===== config.mk =====
export PLATFORM = ihp-sg13g2
export DESIGN_NAME = qam_tx_frame_scheduler
export DESIGN_NICKNAME = d
export VERILOG_FILES = /design/src/rtl/qam_tx_frame_scheduler.sv
export SDC_FILE = /design/constraint.sdc
export NUM_CORES = 1
export LEC_CHECK = 0
export ABC_CLOCK_PERIOD_IN_PS = 1330
export BUFFER_PORTS_ARGS = -buffer_cell sg13g2_buf_2
export CORE_UTILIZATION = 54
export CTS_BUF_LIST = sg13g2_buf_8 sg13g2_buf_16
export DETAILED_ROUTE_END_ITERATION = 10
export HOLD_SLACK_MARGIN = 0.06
export PLACE_DENSITY = 0.83
export SYNTH_ARGS = -nofsm -noshare
export SYNTH_HDL_FRONTEND = slang
export SYNTH_SLANG_ARGS = --single-unit

===== constraint.sdc =====
create_clock -name clk -period 1.33 [get_ports clk]
set_clock_uncertainty 0.2 [all_clocks]
set_input_delay 0.1995 -clock clk [delete_from_list [all_inputs] [get_ports clk]]
set_output_delay 0.1995 -clock clk [all_outputs]
set_load 0.005 [all_outputs]

===== src/rtl/qam_tx_frame_scheduler.sv =====
// Frame sequencer for the QAM-16 transmit path: pilot section, data section and filter flush
// tail, with every symbol slot upsampled by OSR and the mapper pulled through valid/ready.
module qam_tx_frame_scheduler #(
   parameter int WID_COUNT = 4,
   parameter int N_PILOT   = 4,
   parameter int N_DATA    = 32,
   parameter int OSR       = 4,
   parameter int N_TAIL    = 16
) (
   input  logic                 clk,
   input  logic                 rst_clk,
   input  logic                 start,
   input  logic                 sym_valid,
   output logic                 sym_ready,
   input  logic                 filter_ready,
   output logic                 sel_pilot,
   output logic                 sel_zero_pad,
   output logic                 ce_shift,
   output logic [WID_COUNT-1:0] sel_carrier,
   output logic                 busy,
   output logic                 underrun,
   output logic                 frame_done
);

   localparam int N_MAX  = (N_PILOT > N_DATA) ? N_PILOT : N_DATA;
   localparam int PH_W   = (OSR > 2) ? $clog2(OSR) : 1;
   localparam int CNT_W  = $clog2(N_MAX + 1);
   localparam int TAIL_W = $clog2(N_TAIL + 1);

   localparam logic [PH_W-1:0]   PH_LAST    = PH_W'(OSR - 1);
   localparam logic [CNT_W-1:0]  PILOT_LAST = CNT_W'(N_PILOT - 1);
   localparam logic [CNT_W-1:0]  DATA_LAST  = CNT_W'(N_DATA - 1);
   localparam logic [TAIL_W-1:0] TAIL_LAST  = TAIL_W'(N_TAIL - 1);

   typedef enum logic [1:0] {S_IDLE, S_PILOT, S_DATA, S_TAIL} state_t;

   state_t               state_q, state_d;
   logic [PH_W-1:0]      ph_q, ph_d;
   logic [CNT_W-1:0]     sym_cnt_q, sym_cnt_d;
   logic [TAIL_W-1:0]    tail_cnt_q, tail_cnt_d;
   logic [WID_COUNT-1:0] carrier_q, carrier_d;
   logic                 ur_seen_q, ur_seen_d;
   logic                 frame_done_q, frame_done_d;

   logic slot;
   logic starved;
   logic advance;
   logic sym_last;

   always_ff @(posedge clk or posedge rst_clk) begin
      if (rst_clk) begin
         state_q      <= S_IDLE;
         ph_q         <= '0;
         sym_cnt_q    <= '0;
         tail_cnt_q   <= '0;
         carrier_q    <= '0;
         ur_seen_q    <= 1'b0;
         frame_done_q <= 1'b0;
      end else begin
         state_q      <= state_d;
         ph_q         <= ph_d;
         sym_cnt_q    <= sym_cnt_d;
         tail_cnt_q   <= tail_cnt_d;
         carrier_q    <= carrier_d;
         ur_seen_q    <= ur_seen_d;
         frame_done_q <= frame_done_d;
      end
   end

   always_comb begin
      state_d      = state_q;
      ph_d         = ph_q;
      sym_cnt_d    = sym_cnt_q;
      tail_cnt_d   = tail_cnt_q;
      carrier_d    = carrier_q;
      ur_seen_d    = ur_seen_q;
      frame_done_d = 1'b0;

      slot     = (ph_q == '0);
      // A data slot with nothing from the mapper freezes the whole schedule, never skips.
      starved  = (state_q == S_DATA) && slot && !sym_valid;
      busy     = (state_q != S_IDLE);
      advance  = busy && filter_ready && !starved;
      sym_last = (state_q == S_PILOT) ? (sym_cnt_q == PILOT_LAST) : (sym_cnt_q == DATA_LAST);

      ce_shift     = advance;
      sym_ready    = (state_q == S_DATA) && slot && filter_ready && sym_valid;
      sel_pilot    = (state_q == S_PILOT) && slot;
      sel_zero_pad = (state_q == S_TAIL) ||
                     (((state_q == S_PILOT) || (state_q == S_DATA)) && !slot);
      sel_carrier  = carrier_q;
      underrun     = starved && !ur_seen_q;
      frame_done   = frame_done_q;

      if (starved) begin
         ur_seen_d = 1'b1;
      end else if (advance) begin
         ur_seen_d = 1'b0;
      end

      case (state_q)
         S_IDLE: begin
            if (start) begin
               state_d    = S_PILOT;
               ph_d       = '0;
               sym_cnt_d  = '0;
               tail_cnt_d = '0;
               carrier_d  = '0;
               ur_seen_d  = 1'b0;
            end
         end
         S_PILOT, S_DATA: begin
            if (advance) begin
               if (slot) begin
                  carrier_d = carrier_q + WID_COUNT'(1);
               end
               if (ph_q == PH_LAST) begin
                  ph_d = '0;
                  if (sym_last) begin
                     sym_cnt_d = '0;
                     state_d   = (state_q == S_PILOT) ? S_DATA : S_TAIL;
                  end else begin
                     sym_cnt_d = sym_cnt_q + CNT_W'(1);
                  end
               end else begin
                  ph_d = ph_q + PH_W'(1);
               end
            end
         end
         S_TAIL: begin
            if (advance) begin
               if (tail_cnt_q == TAIL_LAST) begin
                  tail_cnt_d   = '0;
                  state_d      = S_IDLE;
                  frame_done_d = 1'b1;
               end else begin
                  tail_cnt_d = tail_cnt_q + TAIL_W'(1);
               end
            end
         end
         default: state_d = S_IDLE;
      endcase
   end

endmodule


==> run summary, run 1 <==
Metal2 WL -> 2.47 mm
Die span in y -> 101 um
Total core area -> 0.00419 mm2
Top FF cell, synth -> dfrbpq_1
Most frequent cells after synthesis -> dfrbpq_1 (21), a21oi_1 (20), o21ai_1 (20)
FILL cells -> 217
Worst-path maximum fanout -> 5
Vias in the first global route -> 1200
Post-DP Area -> 0.00254 mm2
Area of the multi-input gates -> 0.00123 mm2
Main area contributors after synthesis -> dfrbpq_1 (44%), a21oi_1 (7.7%), o21ai_1 (7.7%)
Setup TNS Final -> 0 ns
Metal4 Routed Length -> 203 um
Reg2Reg Depth -> 6
Synth unique cells -> 28
CP arrival -> 0.86 ns
Port Buffers -> 15
R2R setup slack -> 0.08 ns
Max_slew headroom -> 91.0%
Final WL -> 4.50 mm
Register area share after synthesis -> 43.8%
Slowest stage cell, crit path -> dfrbpq_2
Share of cells above drive strength 1 -> 18.2%
Die X -> 101 um
Min-Delay Path Depth -> 2
N_diodes -> 0
Mapped Cells -> 158
Pins Over Slew Limit -> 0
Setup WS post-layout -> 0.0681 ns
Final setup viols -> 0
First-pass GRT wire length -> 7.58 mm
Highest Signal Layer -> Metal5
Required time of the critical path -> 0.93 ns
Mean Syn Cell Area -> 14.9 um2
Worst Setup Start Kind -> register
Leakage power -> 109 nW
Worst R2R End -> sel_carrier[1]$_DFFE_PP0P_
Clock sinks -> 21
GPL Wtd Cong -> 0.499
Cts hold-fix bufs -> 0
PwrDens -> 988 mW/mm2
#FFs+latches synth -> 21
Peak VDD IR -> 0.00709 V
Final HPWL DP -> 3.45 mm
FMAX -> 0.792 GHz
Crit-path max cell delay -> 0.21 ns
DRC violations left -> 0
I/O pin count -> 16
Most numerous cell in the Yosys netlist -> dfrbpq_1
CP dominant cell by count -> buf_2
Total power -> 2.67 mW
Worst skew pair latency -> 0.14 ns
CP cell instances -> nor2b_2, buf_2, nand3b_1, and3_1, buf_2
Die area -> 0.0102 mm2
DR WL/cell -> 23.4 um
Area leader, netlist -> dfrbpq_1
Final Hold Viols -> 0
Root buf cell -> buf_8
Vias/cell -> 6.42
CTS tree -> built
Origin of the worst setup path -> state_q[1]$_DFFE_PP0P_
Fin crit period -> 1.26 ns
Synthesized cell area -> 0.00235 mm2
DRT Pass-1 Iters -> 4
Max Cap Viol -> 0
Finished Layout Cells -> 192
Clock buffer depth -> 2
Part of the cycle the worst path needs -> 94.9%
Storage cell area -> 0.00103 mm2
Max-fanout violation count -> 0
Antenna violations before repair -> 0
ANT nets after route -> 0
Initial core utilization -> 56.0%
Hold crit path type -> reg -> reg
Setup repair after global routing missed its margin -> false
Critical path type -> reg -> out
Core Rows -> 17
H-Tree Depth -> 2
End point of the critical path -> ce_shift
Largest net degree at the start of global routing -> 9
Synthesized net count -> 163
Global-route usage over all layers -> 6.61%
Dpl cells -> 183
Area delta synth->final -> 15.0%
Worst R2R Start -> state_q[1]$_DFFE_PP0P_
Via count -> 1233
TritonCTS buffer count -> 5
Nets -> 196
Crit. End Element -> output port
Setup WS pre-CTS -> 0.000448 ns
DR iter-0 viols -> 107
Status -> completed
Slew @ Worst Pin -> 0.226 ns
Post-synth top area share -> 43.8%
Tapcells -> 0
Global route overflow -> 0
Cell area after layout -> 0.00270 mm2
Synthesis warning total -> 1
Clock slew seen by the registers of the worst setup and hold paths -> 0.03 ns
Metal3 WL -> 1.82 mm
[critical path, delay by kind of cell, from the launching register on]
kind,cells,cell delay (ns)
flip-flops,1,0.21
buffers and inverters,2,0.17
AND/OR/NAND/NOR,3,0.34
[metal layers]
layer | up-vias | track usage (%)
Metal1 | 634 | -
Metal2 | 547 | 18.4
Metal4 | 3 | 0.189
Metal5 | - | 0
Metal3 | 49 | 9.19
[cells by family (layout without fill, tap and decap cells)]
kind of cell	after synthesis	in the layout	share of synthesized area, %
xor gates and xnor gates	1	1	0.618
muxes	5	5	3.86
DFF	21	21	43.8
buffers and inverters	12	46	3.94
and+or+nand+nor	73	73	29.1
AOI/OAI and AO/OA	46	46	18.6
[placed cells by master, fill, tap and decap left out, types with 3 or more instances in the layout]
master / netlist / final
a21oi_1: 20 / 20
a22oi_1: 3 / 3
and2_1: 7 / 7
and4_1: 4 / 4
buf_1: 5 / 12
buf_2: 0 / 20
buf_8: 1 / 5
dfrbpq_1: 21 / 19
inv_1: 6 / 9
mux2_1: 5 / 5
nand2_1: 12 / 12
nand2b_1: 6 / 6
nand3_1: 3 / 3
nand3b_1: 4 / 4
nor2_1: 15 / 14
nor2b_1: 7 / 7
nor3_1: 4 / 4
o21ai_1: 20 / 20
[worst min path at each step]
stage	from	to	slack (ns)
floorplan	tail_cnt_q[4]$_DFFE_PP0P_	tail_cnt_q[4]$_DFFE_PP0P_	0.05
global placement	tail_cnt_q[4]$_DFFE_PP0P_	tail_cnt_q[4]$_DFFE_PP0P_	0.06
detailed placement	tail_cnt_q[4]$_DFFE_PP0P_	tail_cnt_q[4]$_DFFE_PP0P_	0.07
CTS	tail_cnt_q[4]$_DFFE_PP0P_	tail_cnt_q[4]$_DFFE_PP0P_	0.08
global route	tail_cnt_q[4]$_DFFE_PP0P_	tail_cnt_q[4]$_DFFE_PP0P_	0.1
finish	tail_cnt_q[4]$_DFFE_PP0P_	tail_cnt_q[4]$_DFFE_PP0P_	0.08
[power breakdown]
| group | switching [mW] | total, mW | internal, mW |
|---|---|---|---|
| combinational | 0.541 | 0.969 | 0.429 |
| sequential | 0.127 | 1.25 | 1.12 |
| clock | 0.168 | 0.452 | 0.284 |
[sequential cells by signal, indices dropped and copies added, names as in the netlist]
signal / count
ph_q: 2
frame_done: 1
state_q: 2
sel_carrier: 4
tail_cnt_q: 5
ur_seen_q: 1
sym_cnt_q: 6
[cell type report]
cell class | count | area share [%]
Sequential cell | 21 | 38.2
Clock inverter | 3 | 0.605
Timing Repair Buffer | 32 | 9.95
Clock buffer | 5 | 4.37
Multi-Input combinational cell | 125 | 45.6
Inverter | 6 | 1.21
[what timing repair did]
item / in CTS / in global routing
setup buffers: 1 / 0
pin swaps: 0 / 1
setup endpoints to repair: 2 / 6
resized for setup: 1 / 7
[metrics by stage]
| stage | hold WS [ns] | utilization [%] |
|---|---|---|
| 3_5_place_dp | 0.0682 | 60.6 |
| 3_3_place_gp | 0.0641 | 60.6 |
| 6_report | 0.0762 | 64.4 |
| 5_1_grt | 0.0986 | 64.4 |
| 4_1_cts | 0.0784 | 64.1 |
| 2_1_floorplan | 0.0536 | - |
Note: power is estimated with default switching activity, not from simulation.
==> inputs of run 2 (changes only) <==
--- a/config.mk
+++ b/config.mk
@@ -11,7 +11,7 @@
 export CTS_BUF_LIST = sg13g2_buf_8 sg13g2_buf_16
 export DETAILED_ROUTE_END_ITERATION = 10
 export HOLD_SLACK_MARGIN = 0.06
-export PLACE_DENSITY = 0.83
+export PLACE_DENSITY = 0.75
 export SYNTH_ARGS = -nofsm -noshare
 export SYNTH_HDL_FRONTEND = slang
 export SYNTH_SLANG_ARGS = --single-unit
==> run 2 against run 1 <==
Effect of this change: cell count rose by 3.1%; flip-flop and latch count did not move; via count rose by 2.0%; die area did not move; fmax fell by 1.5%; critical endpoint is now state_q[0]$_DFFE_PP0P_; design area rose by 3.3%; largest power group unchanged; wire length rose by 6.8%; critical path depth rose by 1; global-route usage rose by 0.060 points; setup slack got worse by 0.019 ns; highest routed layer is now Metal4; sequential power barely moved.
==> run summary, run 2 (synthesized netlist as in run 1, its figures left out) <==
Status -> completed
Setup TNS Final -> 0 ns
H-Tree Depth -> 2
End point of the critical path -> state_q[0]$_DFFE_PP0P_
Area delta synth->final -> 18.8%
FMAX -> 0.781 GHz
N_diodes -> 0
Max-fanout violation count -> 0
Reg2Reg Depth -> 6
Cts hold-fix bufs -> 0
Clock buffer depth -> 2
Core Rows -> 17
Clock sinks -> 21
Hold crit path type -> reg -> reg
Initial core utilization -> 56.0%
Metal4 Resource Use GR -> 0.142%
Clock slew seen by the registers of the worst setup and hold paths -> 0.03 ns
Worst R2R End -> state_q[0]$_DFFE_PP0P_
Slew @ Worst Pin -> 0.206 ns
Leakage power -> 106 nW
Final WL -> 4.80 mm
Largest Register -> sym_cnt_q
Max reg flops -> 6
Worst-path maximum fanout -> 3
Worst Hold Launch -> tail_cnt_q[4]$_DFFE_PP0P_
Pins Over Slew Limit -> 0
Worst Setup Start Kind -> register
Required time of the critical path -> 1.15 ns
Crit-path max cell delay -> 0.19 ns
Max Cap Viol -> 0
Total power -> 2.78 mW
DRT Pass-1 Iters -> 4
Global-route usage over all layers -> 6.67%
TritonCTS buffer count -> 5
Antenna violations before repair -> 0
GR Util Metal3 -> 9.09%
Via count -> 1258
Global route overflow -> 0
Max_slew headroom -> 91.8%
Fin crit period -> 1.28 ns
ANT nets after route -> 0
First-pass GRT wire length -> 7.72 mm
Critical path type -> reg -> reg
CP cell instances -> nand3b_1, nor4_2, o21ai_1, buf_1, nor2_1, mux2_1
Vias in the first global route -> 1244
CP arrival -> 1.11 ns
Die area -> 0.0102 mm2
DR iter-0 viols -> 121
Largest net degree at the start of global routing -> 9
Slowest stage cell, crit path -> dfrbpq_1
Crit. End Element -> register
Tapcells -> 0
Final HPWL DP -> 3.48 mm
Die span in y -> 101 um
DRC violations left -> 0
Part of the cycle the worst path needs -> 96.3%
R2R setup slack -> 0.05 ns
Final Hold Viols -> 0
Root buf cell -> buf_8
Worst skew pair latency -> 0.14 ns
Vias/cell -> 6.35
Share of cells above drive strength 1 -> 20.2%
Total core area -> 0.00419 mm2
I/O pin count -> 16
Peak VDD IR -> 0.00427 V
Most frequent cells in the layout -> a21oi_1 (20), o21ai_1 (20), dfrbpq_1 (18), buf_2 (18), buf_1 (17)
Origin of the worst setup path -> sym_cnt_q[5]$_DFFE_PP0P_
Fin util -> 66.5%
Metal2 Use GR -> 18.9%
FILL cells -> 210
Worst R2R Start -> sym_cnt_q[5]$_DFFE_PP0P_
Busiest metal layer after global routing -> Metal2
GPL Wtd Cong -> 0.466
Setup WS pre-CTS -> 0.0602 ns
Setup WS post-layout -> 0.0494 ns
Final setup viols -> 0
Die X -> 101 um
PwrDens -> 996 mW/mm2
CTS tree -> built
Port Buffers -> 15
DR WL/cell -> 24.3 um
Nets -> 202
run 2: cell types whose count changed in the layout (fill, tap and decap cells not counted), sizes merged:
cell,before,now
buf,37,43
run 2: worst min path at each step:
stage	slack, ns	cells after the start	end
finish	0.10	2	tail_cnt_q[4]$_DFFE_PP0P_
global route	0.12	1	sel_carrier[3]$_DFFE_PP0P_
CTS	0.10	2	tail_cnt_q[4]$_DFFE_PP0P_
detailed placement	0.09	2	tail_cnt_q[4]$_DFFE_PP0P_
global placement	0.07	2	tail_cnt_q[4]$_DFFE_PP0P_
floorplan	0.05	2	tail_cnt_q[4]$_DFFE_PP0P_
run 2: worst max-delay path: cells and delay by family (launching register included):
family,cells,cell delay [ns]
AND/OR/NAND/NOR,3,0.42
flip-flops,1,0.19
AO/OA/AOI/OAI,1,0.15
buffers and inverters,1,0.10
multiplexers,1,0.10
run 2: power breakdown:
group          switching (mW)  total, mW  internal [mW]
logic                   0.573       1.06          0.492
registers               0.138       1.26           1.12
clock network           0.172      0.456          0.284
total                   0.882       2.78           1.90
run 2: per-layer routing:
| layer | part of all wire (%) | vias up | routed length, um |
|---|---|---|---|
| Metal2 | 54 | 560 | 2570 |
| Metal3 | 39 | 51 | 1880 |
| Metal5 | 0 | - | 0 |
| Metal4 | 7.3 | 0 | 352 |
| Metal1 | - | 647 | - |
run 2: final cells by class:
| type | instances | area (um2) | share of cell area (%) |
|---|---|---|---|
| Inverter | 6 | 32.7 | 1.17 |
| Clock buffer | 5 | 118 | 4.23 |
| Clock inverter | 3 | 16.3 | 0.586 |
| Sequential cell | 21 | 1030 | 37.1 |
| Timing Repair Buffer | 38 | 339 | 12.2 |
| Multi-Input combinational cell | 125 | 1250 | 44.8 |
run 2: timing repair:
action,4_1_cts,5_1_grt
setup buffers,2,4
endpoints found under the setup margin,3,7
hold endpoints to repair,0,0
resized for setup,1,13
pin swaps,1,6
run 2: through the flow:
stage               cell area, um2  instances  hold WS, ns
finish                        2790        198        0.101
global route                  2790        198        0.122
CTS                           2710        194        0.100
detailed placement            2560        184       0.0938
global placement              2560        184       0.0668
floorplan                     2350        158       0.0536
